$ cat config.mk
export PLATFORM = ihp-sg13g2
export DESIGN_NAME = pwm_fade_ctrl
export DESIGN_NICKNAME = d
export VERILOG_FILES = /design/src/rtl/pwm_fade_ctrl_pkg.sv /design/src/rtl/pwm_fade_ctrl_ramp_ticker.sv /design/src/rtl/pwm_fade_ctrl.sv
export SDC_FILE = /design/constraint.sdc
export NUM_CORES = 1
export LEC_CHECK = 0
export BUFFER_PORTS_ARGS = -buffer_cell sg13g2_buf_4
export CORE_ASPECT_RATIO = 0.6
export CORE_MARGIN = 20
export CORE_UTILIZATION = 35
export CTS_BUF_LIST = sg13g2_buf_4 sg13g2_buf_8
export DETAILED_ROUTE_END_ITERATION = 6
export PLACE_DENSITY = 0.61
export RECOVER_POWER = 25
export SYNTH_ARGS = -nofsm -noshare
export SYNTH_HDL_FRONTEND = slang
export SYNTH_SLANG_ARGS = --single-unit
export TNS_END_PERCENT = 1
$ cat constraint.sdc
create_clock -name CLK -period 1.6 [get_ports CLK]
set_input_delay 0.24 -clock CLK [delete_from_list [all_inputs] [get_ports CLK]]
set_output_delay 0.24 -clock CLK [all_outputs]
set_load 0.01 [all_outputs]
$ cat src/rtl/pwm_fade_ctrl_pkg.sv
// Shared definitions for the PWM fade controller: FSM states, defaults and
// the duty ceiling helper.
package pwm_fade_ctrl_pkg;

  typedef enum logic [1:0] {
    ST_IDLE  = 2'd0,
    ST_RAMP  = 2'd1,
    ST_BR_DN = 2'd2,
    ST_BR_UP = 2'd3
  } state_t;

  localparam int unsigned DEF_STEP     = 5;
  localparam int unsigned DEF_RAMP_DIV = 1024;

  // Largest duty value representable in dw bits.
  function automatic int unsigned duty_max(input int unsigned dw);
    return (32'd1 << dw) - 32'd1;
  endfunction

endpackage

$ cat src/rtl/pwm_fade_ctrl_ramp_ticker.sv
// Free-running divider: asserts tick for one cycle every RAMP_DIV cycles.
// The first tick appears RAMP_DIV cycles after reset release.
module ramp_ticker
  import pwm_fade_ctrl_pkg::*;
#(
  parameter int unsigned RAMP_DIV = DEF_RAMP_DIV
) (
  input  logic CLK,
  input  logic RST_N,
  output logic tick
);

  localparam int unsigned CW = (RAMP_DIV > 1) ? $clog2(RAMP_DIV) : 1;
  localparam logic [CW-1:0] LAST = CW'(RAMP_DIV - 1);

  logic [CW-1:0] count;

  // Count 0..RAMP_DIV-1 and wrap.
  always_ff @(posedge CLK or negedge RST_N) begin
    if (!RST_N) begin
      count <= '0;
    end else if (count == LAST) begin
      count <= '0;
    end else begin
      count <= count + CW'(1);
    end
  end

  assign tick = (count == LAST);

endmodule

$ cat src/rtl/pwm_fade_ctrl.sv
// Duty sequencer for the 8-bit PWM generator: saturating target from
// up/down strobes, one-LSB-per-tick ramp toward it, optional breathe cycle.
module pwm_fade_ctrl
  import pwm_fade_ctrl_pkg::*;
#(
  parameter int unsigned DW       = 8,
  parameter int unsigned STEP     = DEF_STEP,
  parameter int unsigned RAMP_DIV = DEF_RAMP_DIV
) (
  input  logic          CLK,
  input  logic          RST_N,
  input  logic          up_pulse,
  input  logic          dn_pulse,
  input  logic          breathe,
  output logic [DW-1:0] duty,
  output logic [DW-1:0] target,
  output logic          busy,
  output logic          at_max,
  output logic          at_min
);

  localparam logic [DW-1:0] DUTY_MAX = DW'(duty_max(DW));
  localparam logic [DW:0]   STEP_W   = (DW+1)'(STEP);

  state_t        state;
  logic          tick;
  logic [DW:0]   sum_up;
  logic [DW:0]   diff_dn;
  logic [DW-1:0] target_next;

  ramp_ticker #(.RAMP_DIV(RAMP_DIV)) u_ticker (
    .CLK   (CLK),
    .RST_N (RST_N),
    .tick  (tick)
  );

  // Saturating target arithmetic in DW+1 bits; the extra bit flags overflow
  // on the way up and borrow on the way down.
  always_comb begin
    sum_up      = {1'b0, target} + STEP_W;
    diff_dn     = {1'b0, target} - STEP_W;
    target_next = target;
    if (up_pulse && !dn_pulse) begin
      target_next = (sum_up > {1'b0, DUTY_MAX}) ? DUTY_MAX : sum_up[DW-1:0];
    end else if (dn_pulse && !up_pulse) begin
      target_next = diff_dn[DW] ? '0 : diff_dn[DW-1:0];
    end
  end

  // Target register, updated every cycle regardless of FSM state.
  always_ff @(posedge CLK or negedge RST_N) begin
    if (!RST_N) begin
      target <= '0;
    end else begin
      target <= target_next;
    end
  end

  // Fade FSM: transitions are evaluated every cycle and take priority over a
  // duty step; duty only moves on a tick in a cycle with no transition.
  always_ff @(posedge CLK or negedge RST_N) begin
    if (!RST_N) begin
      state <= ST_IDLE;
      duty  <= '0;
      busy  <= 1'b0;
    end else begin
      case (state)
        ST_IDLE: begin
          if (breathe) begin
            state <= ST_BR_DN;
            busy  <= 1'b1;
          end else if (target != duty) begin
            state <= ST_RAMP;
            busy  <= 1'b1;
          end
        end
        ST_RAMP: begin
          if (breathe) begin
            state <= ST_BR_DN;
          end else if (duty == target) begin
            state <= ST_IDLE;
            busy  <= 1'b0;
          end else if (tick) begin
            duty <= (target > duty) ? duty + DW'(1) : duty - DW'(1);
          end
        end
        ST_BR_DN: begin
          if (!breathe) begin
            state <= ST_RAMP;
          end else if (duty == '0) begin
            state <= ST_BR_UP;
          end else if (tick) begin
            duty <= duty - DW'(1);
          end
        end
        ST_BR_UP: begin
          if (!breathe) begin
            state <= ST_RAMP;
          end else if (duty >= target) begin
            state <= ST_BR_DN;
          end else if (tick) begin
            duty <= duty + DW'(1);
          end
        end
        default: begin
          state <= ST_IDLE;
          busy  <= 1'b0;
        end
      endcase
    end
  end

  assign at_max = (target == DUTY_MAX);
  assign at_min = (target == '0);

endmodule

==> qor_table.md, run 1 <==
| Metric | This run |
|:---|:---|
| Number of CTS-inserted buffers | 9 |
| Fraction of final layout cells sized beyond drive strength 1 | 0.1475 |
| Ratio of final minimum period to clock period | 0.9513 |
| Number of setup violations in the final report | 0 |
| Static leakage | 0.3452 µW |
| Worst supply voltage drop on vdd | 0.003150 V |
| Post-Synthesis Cell Area | 3478 µm² |
| DIE AREA | 19770 µm² |
| Total area of multi-input combinational cells | 1867 µm² |
| Depth of the worst register-to-register path | 8 |
| Power per standard cell area | 577.5 nW/µm² |
| Cell depth of the worst hold path | 1 |
| Topmost layer with routed signal wires | Metal4 |
| Endpoint required time on the critical path | 1.70 ns |
| Most used cell, CP | o21ai_1 |
| Placed wire-length estimate after detailed placement | 5398 µm |
| Length of routed wiring on Metal2 | 2797 µm |
| Sequential fraction of the synthesis area | 0.4085 |
| Routability congestion estimate from global placement | 0.4833 |
| Max-Slew Margin vs Limit | 0.8470 |
| Timing-limited maximum frequency | 657.0 MHz |
| Clock slew at the register clock pins of the worst setup and hold paths | 0.04 ns |
| Delay contributed by the slowest stage of the critical path | 0.27 ns |
| Root Buffer Master | buf_4 |
| Clock tree from TritonCTS | built |
| Number of top-level pins | 24 |
| CP Launch Point | duty[1]$_DFFE_PN0P_ |
| Critical path class | flop to flop |
| Count of distinct cell types in the synthesized netlist | 33 |
| Antenna violations before repair | 0 |
| First-iteration detailed-routing DRC count | 68 |
| Yosys warning count | 1 |
| Clock sink total | 29 |
| Maximum number of buffers from clock root to sink | 2 |
| H-tree lvl count | 3 |
| N_diodes | 0 |
| Initial Util | 0.3779 |
| Global-route congestion overflow total | 0 |
| Residual DRC | 0 |
| Final Hold Viols | 0 |
| Clock network fraction of design power | 0.170 |
| DP Cell Count | 265 |
| TritonRoute pass-1 iters | 4 |
| Worst setup skew after layout | 0.004626 ns |
| Post-Syn Instances | 229 |
| Outcome | complete, no violations |
| Time the worst path needs with I/O delays and setup | 1.522 ns |
| First-pass GRT wire length | 11020 µm |
| Total number of vias | 1760 |
| Metal3 wire len | 4055 µm |
| Crit path max-delay family | simple AND/OR/NAND/NOR gates |
| Slowest CP cell | dfrbpq_1 |
| Syn Area/Cell | 15.19 µm² |
| Commonest non-fill, non-tap cell in the layout | buf_4 |
| Crit. path cell count | 8 |
| Net switching fraction of the power | 0.2968 |
| Hold crit path type | primary input to flop |
| Remaining antenna violation count | 0 |
| Part of the total power dissipated in combinational logic | 0.327 |
| Worst hold path startpoint | breathe |
| Source of the worst register-to-register timing path | duty[1]$_DFFE_PN0P_ |
| Layout fillers | 564 |
| Number of nets produced by synthesis | 234 |
| Final core utilization | 0.4337 |
| Total Routed Length | 6898 µm |
| Count of state elements after synthesis | 29 |
| Skew-Pair Late Insertion Delay | 0.23 ns |
| Kind of capture point of the worst setup path | flop |
| Maximum number of pins on one net before global-route repair | 9 |
| Via density per instance | 6.331 |
| Die W | 168.7 µm |
| Via count of the first global-routing pass | 1868 |
| Die extent in y | 117.2 µm |
| Sequential group share of total power | 0.502 |
| Synthesis-to-layout area growth | 14.76% |
| Placeable core region | 9204 µm² |
| Number of standard cells in the final layout excluding fillers | 278 |
| Startpoint kind of the worst setup timing path | flop |
| Number of tap cells added at floorplan | 0 |
| Pins over their fanout limit | 0 |
| Wire length on Metal4 | 44 µm |
| Drt wl/cell | 24.81 µm |
| Most used cells in the layout excluding fill and tap cells | 31 x buf_4, 28 x dfrbpq_1, 27 x a21oi_1, 23 x buf_1, 22 x o21ai_1 |
| Crit Path Max Fanout | 8 |
| Number of pins exceeding their max-slew limit in the final report | 0 |
| Number of buffer cells added on primary ports | 23 |
| Row count | 19 |
| Register area | 1422 µm² |
| CP cell instances | nor4_2 > nand3_1 > nand4_1 > o21ai_1 > o21ai_1 > buf_1 > a21oi_1 > xor2_1 |
| Critical path data arrival time | 1.62 ns |
| Cell internal pwr | 1621 µW |
| GRT Total Usage | 0.04975 |
| Buf/Inv on CP | 1 |
| Count of nets after finishing | 282 |
| Power spent charging and discharging nets | 684.1 µW |
| Slew at the pin closest to its max-slew limit | 0.3836 ns |
| Max cap viols | 0 |
[cell usage after synthesis]
master     n  area share
or3_1      1      0.0037
and3_1     3       0.011
a22oi_1    7       0.022
o21ai_1   22       0.057
a21o_1     2      0.0073
dfrbpq_1  29        0.41
inv_1     11       0.017
and4_1     2      0.0083
nand2b_1  15       0.039
nor2_1    12       0.025
or4_1      3       0.013
buf_8      4       0.027
nand2b_2   1      0.0042
nand3_1    9       0.023
buf_2      2      0.0052
a21oi_2    2      0.0083
buf_4      1      0.0042
xor2_1    10       0.042
buf_1      2      0.0042
nor4_1     2      0.0063
a221oi_1   2      0.0083
nand2_1   16       0.033
nor2b_1    8       0.021
nor4_2     2       0.013
and2_1     6       0.016
mux2_1     2       0.010
xnor2_1   11       0.046
nor2_2     2      0.0063
nand3b_1   2      0.0073
or2_1      1      0.0026
nor3_1     3      0.0078
a21oi_1   27       0.070
nand4_1    7       0.022
[power by group through the flow]
stage | logic [µW] | registers [µW] | clock network [µW]
final | 754 | 1160 | 393
after CTS | 731 | 1160 | 399
after floorplan | 527 | 1160 | 0
after detailed placement | 726 | 1170 | 0
after global placement | 730 | 1160 | 0
after global routing | 835 | 1170 | 438
[through the flow]
step | hold WS (ns) | total power [µW] | setup TNS [ns] | worst slack (ns) | instance area, µm²
finish | 0.1668 | 2305 | 0 | 0.07793 | 3992
global route | 0.1454 | 2441 | -0.0004698 | -0.0004698 | 3992
global placement | 0.2678 | 1894 | 0 | 0.09147 | 3830
detailed placement | 0.2718 | 1894 | 0 | 0.09587 | 3830
floorplan | 0.2544 | 1691 | 0 | 0.2833 | 3478
CTS | 0.1123 | 2288 | 0 | 0.04004 | 3977
[worst reg2reg max path: cells and delay by family (launching register included)]
family                 cells  stage delay [ns]
AO/OA/AOI/OAI              3             0.27
flip-flops                 1             0.27
buffers and inverters      1             0.15
XOR/XNOR                   1             0.11
AND/OR/NAND/NOR            3             0.60
[registers in the layout (all words and copies together), names as in the netlist]
name and count:
state 2, u_ticker.count 10, duty 8, target 8, busy 1
[final timing paths]
path | end | slack (ns)
worst max-delay path | duty[1]$_DFFE_PN0P_ | 0.08
worst min-delay path | state[1]$_DFFE_PN0P_ | 0.17
worst max register to register | duty[1]$_DFFE_PN0P_ | 0.08
worst min register to register | u_ticker.count[8]$_DFF_PN0_ | 0.28
max in group asynchronous | duty[2]$_DFFE_PN0P_ | 0.92
min in group asynchronous | duty[6]$_DFFE_PN0P_ | 0.34
[cells by family (layout without fill, tap and decap cells)]
group	after synthesis	after routing	share of synthesized area
compound gates	62	62	0.1736
buf+inv	20	69	0.05791
flops	29	29	0.4085
xor+xnor	21	21	0.08764
mux	2	2	0.01043
simple gates	95	95	0.2619
[layout make-up]
| cell class | instances | share of cell area |
|---|---|---|
| multi-input combinational | 180 | 0.4677 |
| sequential | 29 | 0.3564 |
| timing repair buffer | 46 | 0.1241 |
| clock buffer | 9 | 0.03273 |
| inverter | 11 | 0.01500 |
| clock inverter | 3 | 0.004091 |
[timing repair]
| action | in CTS | in global routing |
|---|---|---|
| hold buffers | 0 | 0 |
| endpoints found under the setup margin | 0 | 8 |
| setup buffers | 0 | 1 |
| gates resized for setup | 0 | 3 |
[layer usage]
layer   global-route usage  vias to the layer above
Metal1                   -                      923
Metal2             0.09250                      820
Metal3              0.1042                       17
Metal4                   0                        0
Metal5                   0                        -
No activity file was read; power rests on OpenSTA's default activity.
==> run 2: changes to the inputs <==
--- a/config.mk
+++ b/config.mk
@@ -5,6 +5,7 @@
 export SDC_FILE = /design/constraint.sdc
 export NUM_CORES = 1
 export LEC_CHECK = 0
+export ABC_AREA = 1
 export BUFFER_PORTS_ARGS = -buffer_cell sg13g2_buf_4
 export CORE_ASPECT_RATIO = 0.6
 export CORE_MARGIN = 20
==> run 2 against run 1 <==
Against the previous run: cell count is 10% higher; global-route usage grew 0.16 points; clock power down 1%; maximum frequency up 3.4%; clock-buffer cell count stayed put; design area down 1.0%; critical path type unchanged; largest cell class unchanged; highest routed layer unchanged.
==> qor_table.md, run 2 <==
| Metric | This run | Delta |
|:---|:---|:---|
| Via density per instance | 5.725 | -9.6% |
| Count of distinct cell types in the synthesized netlist | 24 | -27% |
| Static leakage | 0.3286 µW | -4.8% |
| Post-Synthesis Cell Area | 3313 µm² | -4.7% |
| Placeable core region | 8998 µm² | -2.2% |
| Yosys warning count | 1 | unchanged |
| TritonRoute pass-1 iters | 4 | unchanged |
| GRT Total Usage | 0.05130 | +0.001554 |
| First-pass GRT wire length | 11390 µm | +3.3% |
| Total number of vias | 1752 | -0.45% |
| Clock sink total | 29 | unchanged |
| Final total negative setup slack | 0 ns | unchanged |
| Worst supply voltage drop on vdd | 0.01449 V | +360% |
| Layout fillers | 587 | +4.1% |
| Time the worst path needs with I/O delays and setup | 1.472 ns | -0.05038 ns |
| Number of top-level pins | 24 | unchanged |
| Number of setup violations in the final report | 0 | unchanged |
| Critical path data arrival time | 1.58 ns | -0.04 ns |
| Fraction of final layout cells sized beyond drive strength 1 | 0.1536 | +0.006113 |
| Sequential group share of total power | 0.461 | -0.041 |
| Area share of the largest cell type after synthesis | 0.4288 | +0.02036 |
| Cells taking the most area after synthesis | dfrbpq_1 43%, nand2_1 11%, nor2_1 6.8%, inv_1 6.2%, o21ai_1 4.4% |  |
| Commonest non-fill, non-tap cell in the layout | nand2_1 |  |
| Syn Area/Cell | 13.15 µm² | -13% |
| Count of nets after finishing | 310 | +9.9% |
| Clock tree from TritonCTS | built |  |
| Final Hold Viols | 0 | unchanged |
| R2R setup slack | 0.13 ns | +0.05 ns |
| Total Routed Length | 6708 µm | -2.8% |
| Ratio of final minimum period to clock period | 0.9198 | -0.03149 |
| Pre-CTS setup slack | 0.06436 ns | -0.03152 ns |
| Slew at the pin closest to its max-slew limit | 0.2361 ns | -0.1475 ns |
| Number of standard cells in the final layout excluding fillers | 306 | +10% |
| Final core utilization | 0.4392 | +0.005533 |
| Cell internal pwr | 1954 µW | +21% |
| Synthesis-to-layout area growth | 19.28% |  |
| Commonest cells post-synth | 51 x nand2_1, 38 x inv_1, 31 x nor2_1 |  |
| Remaining antenna violation count | 0 | unchanged |
| Post-Syn Instances | 252 | +10% |
| Number of tap cells added at floorplan | 0 | unchanged |
| Maximum number of buffers from clock root to sink | 2 | unchanged |
| Outcome | complete, no violations |  |
| Startpoint kind of the worst setup timing path | flop |  |
| Net switching fraction of the power | 0.3507 | +0.05392 |
| Busiest metal layer after global routing | Metal2 |  |
| Register containing the most flip-flops in the final layout | u_ticker.count |  |
| Metal2 GRT Util | 0.1072 | +0.01467 |
| Part of the total power dissipated in combinational logic | 0.410 | +0.083 |
| Die extent in y | 115.4 µm | -1.6% |
| Total area of multi-input combinational cells | 1655 µm² | -11% |
| Timing-limited maximum frequency | 679.5 MHz | +3.4% |
| Worst setup skew after layout | 0.003434 ns | -0.001192 ns |
| Endpoint required time on the critical path | 1.70 ns | about the same |
| Max-Slew Margin vs Limit | 0.9058 | +0.05882 |
| Number of nets produced by synthesis | 257 | +9.8% |
| Placed wire-length estimate after detailed placement | 5346 µm | -0.96% |
| Register area | 1424 µm² | +0.13% |
| Initial Util | 0.3682 | -0.009664 |
| CP Launch Point | u_ticker.count[1]$_DFF_PN0_ |  |
| Sum of internal, switching and leakage power | 3010 µW | +31% |
| Source of the worst register-to-register timing path | u_ticker.count[1]$_DFF_PN0_ |  |
| Routability congestion estimate from global placement | 0.4759 | -1.5% |
| Flip-flop count of the largest register, all copies and words added | 10 | unchanged |
| H-tree lvl count | 3 | unchanged |
| Number of buffer cells added on primary ports | 23 | unchanged |
| Pins over their fanout limit | 0 | unchanged |
| Top flip-flop cell by instance count after synthesis | dfrbpq_1 |  |
| DIE AREA | 19110 µm² | -3.4% |
| Clock slew at the register clock pins of the worst setup and hold paths | 0.04 ns | about the same |
| Crit Path Max Fanout | 8 | unchanged |
| Most frequent cell after synthesis | nand2_1 |  |
| Most used cells in the layout excluding fill and tap cells | 50 x nand2_1, 38 x inv_1, 31 x nor2_1, 30 x buf_4, 27 x dfrbpq_1 |  |
| Sequential fraction of the synthesis area | 0.4288 | +0.02036 |
| N_diodes | 0 | unchanged |
| Root Buffer Master | buf_4 |  |
| Power per standard cell area | 761.8 nW/µm² | +32% |
| Metal4 usage in global routing | 0.003995 | +0.003995 |
| Worst hold path startpoint | breathe |  |
| RSZ-0062 raised after global routing | no |  |
| Global-route congestion overflow total | 0 | unchanged |
| Power spent charging and discharging nets | 1056 µW | +54% |
| Count of state elements after synthesis | 29 | unchanged |
| Least setup slack across all paths after layout | 0.1283 ns | +0.05038 ns |
| DP Cell Count | 291 | +9.8% |
| Max cap viols | 0 | unchanged |
| Number of CTS-inserted buffers | 9 | unchanged |
| Number of pins exceeding their max-slew limit in the final report | 0 | unchanged |
| Skew-Pair Late Insertion Delay | 0.22 ns | about the same |
| First-iteration detailed-routing DRC count | 49 | -28% |
| Residual DRC | 0 | unchanged |
| Maximum number of pins on one net before global-route repair | 9 | unchanged |
| Antenna violations before repair | 0 | unchanged |
| GRT Metal3 Usage | 0.09543 | -0.008763 |
| Top flop regs | u_ticker.count x10, duty x8, target x8 |  |
| Kind of capture point of the worst setup path | flop |  |
| Die W | 165.6 µm | -1.8% |
| Clock network fraction of design power | 0.129 | -0.041 |
| Via count of the first global-routing pass | 1949 | +4.3% |
| Drt wl/cell | 21.92 µm | -12% |
| Hold crit path type | primary input to flop |  |
| Critical path class | flop to flop |  |
| Cell taking the most area after synthesis | dfrbpq_1 |  |
| Row count | 19 | unchanged |
[run 2: cell count changes in the layout (fill, tap and decap cells not counted), moves of 5 or more]
cell      change
xor2_1        -5
nor2_1       +19
a21oi_1      -15
nand3_1       +6
nand2b_1     -12
nand2_1      +34
inv_1        +24
and2_1        -6
o21ai_1       -6
[run 2: worst paths after layout]
kind | to | depth (start not counted)
min in group asynchronous | u_ticker.count[2]$_DFF_PN0_ | 1
worst max register to register | duty[6]$_DFFE_PN0P_ | 13
max in group asynchronous | target[1]$_DFFE_PN0P_ | 2
worst max-delay path | duty[6]$_DFFE_PN0P_ | 13
worst min register to register | u_ticker.count[0]$_DFF_PN0_ | 1
worst min-delay path | state[1]$_DFFE_PN0P_ | 1
[run 2: repair_timing]
| item | in CTS | in global routing |
|---|---|---|
| setup endpoints to repair | 0 | 8 |
| gates resized for setup | 0 | 7 |
| hold buffers | 0 | 0 |
| setup buffers | 0 | 3 |
[run 2: area by class of cell]
| cell class | instances | area share |
|---|---|---|
| timing repair buffer | 45 | 0.1253 |
| multi-input combinational | 181 | 0.4187 |
| clock buffer | 9 | 0.03306 |
| inverter | 39 | 0.05831 |
| clock inverter | 3 | 0.004132 |
| sequential | 29 | 0.3604 |
[run 2: logic make-up (layout without fill, tap and decap cells)]
| group | count (synthesis) | after routing | synth area share |
|---|---|---|---|
| buffers and inverters | 42 | 96 | 0.07503 |
| AOI/OAI and AO/OA | 35 | 35 | 0.09960 |
| xor gates and xnor gates | 15 | 15 | 0.06572 |
| DFF | 29 | 29 | 0.4288 |
| and+or+nand+nor | 131 | 131 | 0.3308 |
[run 2: through the flow]
stage / hold slack, ns / area [µm²]
3_5_place_dp: 0.2761 / 3761
5_1_grt: 0.1410 / 3952
2_1_floorplan: 0.2589 / 3313
4_1_cts: 0.1156 / 3908
3_3_place_gp: 0.2720 / 3761
6_report: 0.1623 / 3952
[run 2: power by group through the flow]
stage / logic, µW / clock network (µW) / registers, µW
floorplan: 690 / 0 / 1400
global placement: 1160 / 0 / 1400
detailed placement: 1190 / 0 / 1390
CTS: 1200 / 400 / 1380
global route: 1400 / 433 / 1410
finish: 1230 / 389 / 1390
[run 2: critical path: stages (launching register included)]
cell and delay [ns]:
dfrbpq_1 0.21, nand3_1 0.17, nor2b_2 0.10, nand3_1 0.13, nor2b_2 0.10, nand3_1 0.15, nor3_2 0.09, nor2_1 0.05
nor2_2 0.07, buf_8 0.09, nand2_2 0.07, nor2b_2 0.05, nor2b_1 0.04, nor2_2 0.04
[run 2: per-layer routing]
metal / wire [µm] / part of all wire
Metal5: 0 / 0
Metal4: 187 / 0.028
Metal2: 3065 / 0.46
Metal3: 3455 / 0.52
==> run 3: changes to the inputs <==
--- a/config.mk
+++ b/config.mk
@@ -6,11 +6,12 @@
 export NUM_CORES = 1
 export LEC_CHECK = 0
 export ABC_AREA = 1
-export BUFFER_PORTS_ARGS = -buffer_cell sg13g2_buf_4
+export BUFFER_PORTS_ARGS = -buffer_cell sg13g2_buf_2
 export CORE_ASPECT_RATIO = 0.6
 export CORE_MARGIN = 20
 export CORE_UTILIZATION = 35
 export CTS_BUF_LIST = sg13g2_buf_4 sg13g2_buf_8
+export CTS_CLUSTER_DIAMETER = 100
 export DETAILED_ROUTE_END_ITERATION = 6
 export PLACE_DENSITY = 0.61
 export RECOVER_POWER = 25
==> run 3 against run 2 <==
Against the previous run: total power shrank 4.1%; critical path type unchanged; global-route usage is 0.34 points lower; design area fell by 3.2%; non-clock buffer count unchanged; clock-buffer cell count did not move; highest routed layer unchanged; setup slack lost 0.011 ns; largest cell class unchanged; critical path depth decreased by 2; die area stayed put.
==> qor_table.md, run 3 (synthesis results as in run 2) <==
| Metric | This run | Delta |
|:---|:---|:---|
| Hold crit path type | primary input to flop |  |
| DIE AREA | 19110 µm² | unchanged |
| Sum of internal, switching and leakage power | 2888 µW | -4.1% |
| H-tree lvl count | 3 | unchanged |
| Timing-limited maximum frequency | 674.3 MHz | -0.77% |
| Crit Path Max Fanout | 8 | unchanged |
| Kind of capture point of the worst setup path | flop |  |
| Register containing the most flip-flops in the final layout | u_ticker.count |  |
| Number of pins exceeding their max-slew limit in the final report | 0 | unchanged |
| Clock sink total | 29 | unchanged |
| Via count of the first global-routing pass | 1797 | -7.8% |
| Critical path data arrival time | 1.58 ns | about the same |
| Startpoint kind of the worst setup timing path | flop |  |
| Power per standard cell area | 755.0 nW/µm² | -0.89% |
| Number of setup violations in the final report | 0 | unchanged |
| Number of CTS-inserted buffers | 9 | unchanged |
| Max cap viols | 0 | unchanged |
| Row count | 19 | unchanged |
| Final Hold Viols | 0 | unchanged |
| Global-route congestion overflow total | 0 | unchanged |
| First-iteration detailed-routing DRC count | 51 | +4.1% |
| Register area | 1421 µm² | -0.25% |
| Critical path class | flop to flop |  |
| Static leakage | 0.3313 µW | +0.81% |
| Placed wire-length estimate after detailed placement | 5154 µm | -3.6% |
| Layout fillers | 595 | +1.4% |
| Wire length on Metal4 | 41 µm | -78% |
| Die W | 165.6 µm | unchanged |
| Ratio of final minimum period to clock period | 0.9269 | +0.007119 |
| First-pass GRT wire length | 10630 µm | -6.7% |
| GRT Total Usage | 0.04794 | -0.003359 |
| Residual DRC | 0 | unchanged |
| Slew at the pin closest to its max-slew limit | 0.3153 ns | +0.07916 ns |
| Via density per instance | 5.595 | -2.3% |
| Worst setup skew after layout | 0.005069 ns | +0.001635 ns |
| Drt wl/cell | 20.70 µm | -5.6% |
| Die extent in y | 115.4 µm | unchanged |
| Number of tap cells added at floorplan | 0 | unchanged |
| Synthesis-to-layout area growth | 15.44% |  |
| Placeable core region | 8998 µm² | unchanged |
| Number of buffer cells added on primary ports | 23 | unchanged |
| Fraction of final layout cells sized beyond drive strength 1 | 0.1471 | -0.006536 |
| Remaining antenna violation count | 0 | unchanged |
| TritonRoute pass-1 iters | 4 | unchanged |
| Number of top-level pins | 24 | unchanged |
| Outcome | complete, no violations |  |
| Pins over their fanout limit | 0 | unchanged |
| RSZ-0062 raised after global routing | yes |  |
| Instance area after placement | 3622 µm² | -3.7% |
| Source of the worst register-to-register timing path | u_ticker.count[1]$_DFF_PN0_ |  |
| Time the worst path needs with I/O delays and setup | 1.483 ns | +0.01139 ns |
| Clock tree from TritonCTS | built |  |
| Total number of vias | 1712 | -2.3% |
| Worst hold path startpoint | breathe |  |
| Skew-Pair Late Insertion Delay | 0.22 ns | about the same |
| Metal3 wire len | 3408 µm | -1.4% |
| Root Buffer Master | buf_4 |  |
| Total Routed Length | 6335 µm | -5.6% |
| Max-Slew Margin vs Limit | 0.8743 | -0.03157 |
| Flip-flop count of the largest register, all copies and words added | 10 | unchanged |
| Top flop regs | u_ticker.count x10, duty x8, target x8 |  |
| Commonest non-fill, non-tap cell in the layout | nand2_1 |  |
| Maximum number of buffers from clock root to sink | 2 | unchanged |
| Clock slew at the register clock pins of the worst setup and hold paths | 0.04 ns | about the same |
| Count of nets after finishing | 310 | unchanged |
| Antenna violations before repair | 0 | unchanged |
| N_diodes | 0 | unchanged |
| Maximum number of pins on one net before global-route repair | 9 | unchanged |
| Routability congestion estimate from global placement | 0.4790 | +0.65% |
| Length of routed wiring on Metal2 | 2886 µm | -5.8% |
| Pre-CTS setup slack | -0.03128 ns | -0.09564 ns |
| Total area of multi-input combinational cells | 1662 µm² | +0.44% |
| Worst supply voltage drop on vdd | 0.01345 V | -7.2% |
| Final standard cell area without fillers | 3825 µm² | -3.2% |
| Endpoint required time on the critical path | 1.69 ns | about the same |
| Most used cells in the layout excluding fill and tap cells | 50 x nand2_1, 38 x inv_1, 31 x nor2_1, 29 x dfrbpq_1, 24 x buf_1 |  |
| Initial Util | 0.3682 | unchanged |
| CP Launch Point | u_ticker.count[1]$_DFF_PN0_ |  |
| Least setup slack across all paths after layout | 0.1169 ns | -0.01139 ns |
-- run 3: stage by stage --
stage | hold slack (ns) | utilization | setup TNS (ns) | std cells
2_1_floorplan | 0.2589 | - | 0 | 252
3_3_place_gp | 0.2728 | 0.4025 | 0 | 289
3_5_place_dp | 0.2716 | 0.4025 | -0.04448 | 289
4_1_cts | 0.1229 | 0.4196 | 0 | 301
5_1_grt | 0.1309 | 0.4251 | -0.03427 | 306
6_report | 0.1497 | 0.4251 | 0 | 306
-- run 3: final timing paths --
kind,end,slack (ns),cells past startpoint
worst max-delay path,duty[1]$_DFFE_PN0P_,0.12,11
worst min-delay path,state[1]$_DFFE_PN0P_,0.15,1
worst max register to register,duty[1]$_DFFE_PN0P_,0.12,11
worst min register to register,u_ticker.count[6]$_DFF_PN0_,0.28,1
max in group asynchronous,target[4]$_DFFE_PN0P_,0.96,2
min in group asynchronous,u_ticker.count[3]$_DFF_PN0_,0.34,1
-- run 3: critical path: stages (launching register included) --
cell	delay, ns
dfrbpq_1	0.21
nand3_1	0.12
nor2b_2	0.10
nand3_1	0.12
nor2b_2	0.10
nand3_1	0.14
nor3_2	0.09
nor2_1	0.06
nor2_2	0.18
buf_1	0.14
nor2_1	0.04
a21oi_1	0.06
-- run 3: area by class of cell --
class,instances,share of cell area
timing repair buffer,45,0.09535
multi-input combinational,181,0.4345
clock inverter,3,0.004269
clock buffer,9,0.03416
sequential,29,0.3714
inverter,39,0.06025
-- run 3: repair_timing --
item | 4_1_cts | 5_1_grt
gates resized for setup | 1 | 5
endpoints found under the setup margin | 2 | 8
setup buffers | 0 | 5
hold buffers | 0 | 0
pin swaps | 0 | 2
-- run 3: where the power goes --
| part | internal [µW] | switching, µW | total, µW |
|---|---|---|---|
| Clock | 211 | 172 | 382 |
| Combinational | 439 | 686 | 1130 |
| Sequential | 1220 | 160 | 1380 |
| Total | 1870 | 1020 | 2890 |
-- run 3: metal layers --
metal   vias to the layer above  share of wire  GRT usage
Metal2                      761           0.46     0.1022
Metal4                        0         0.0065          0
Metal1                      941              -          -
Metal5                        -              0          0
Metal3                       10           0.54    0.09044
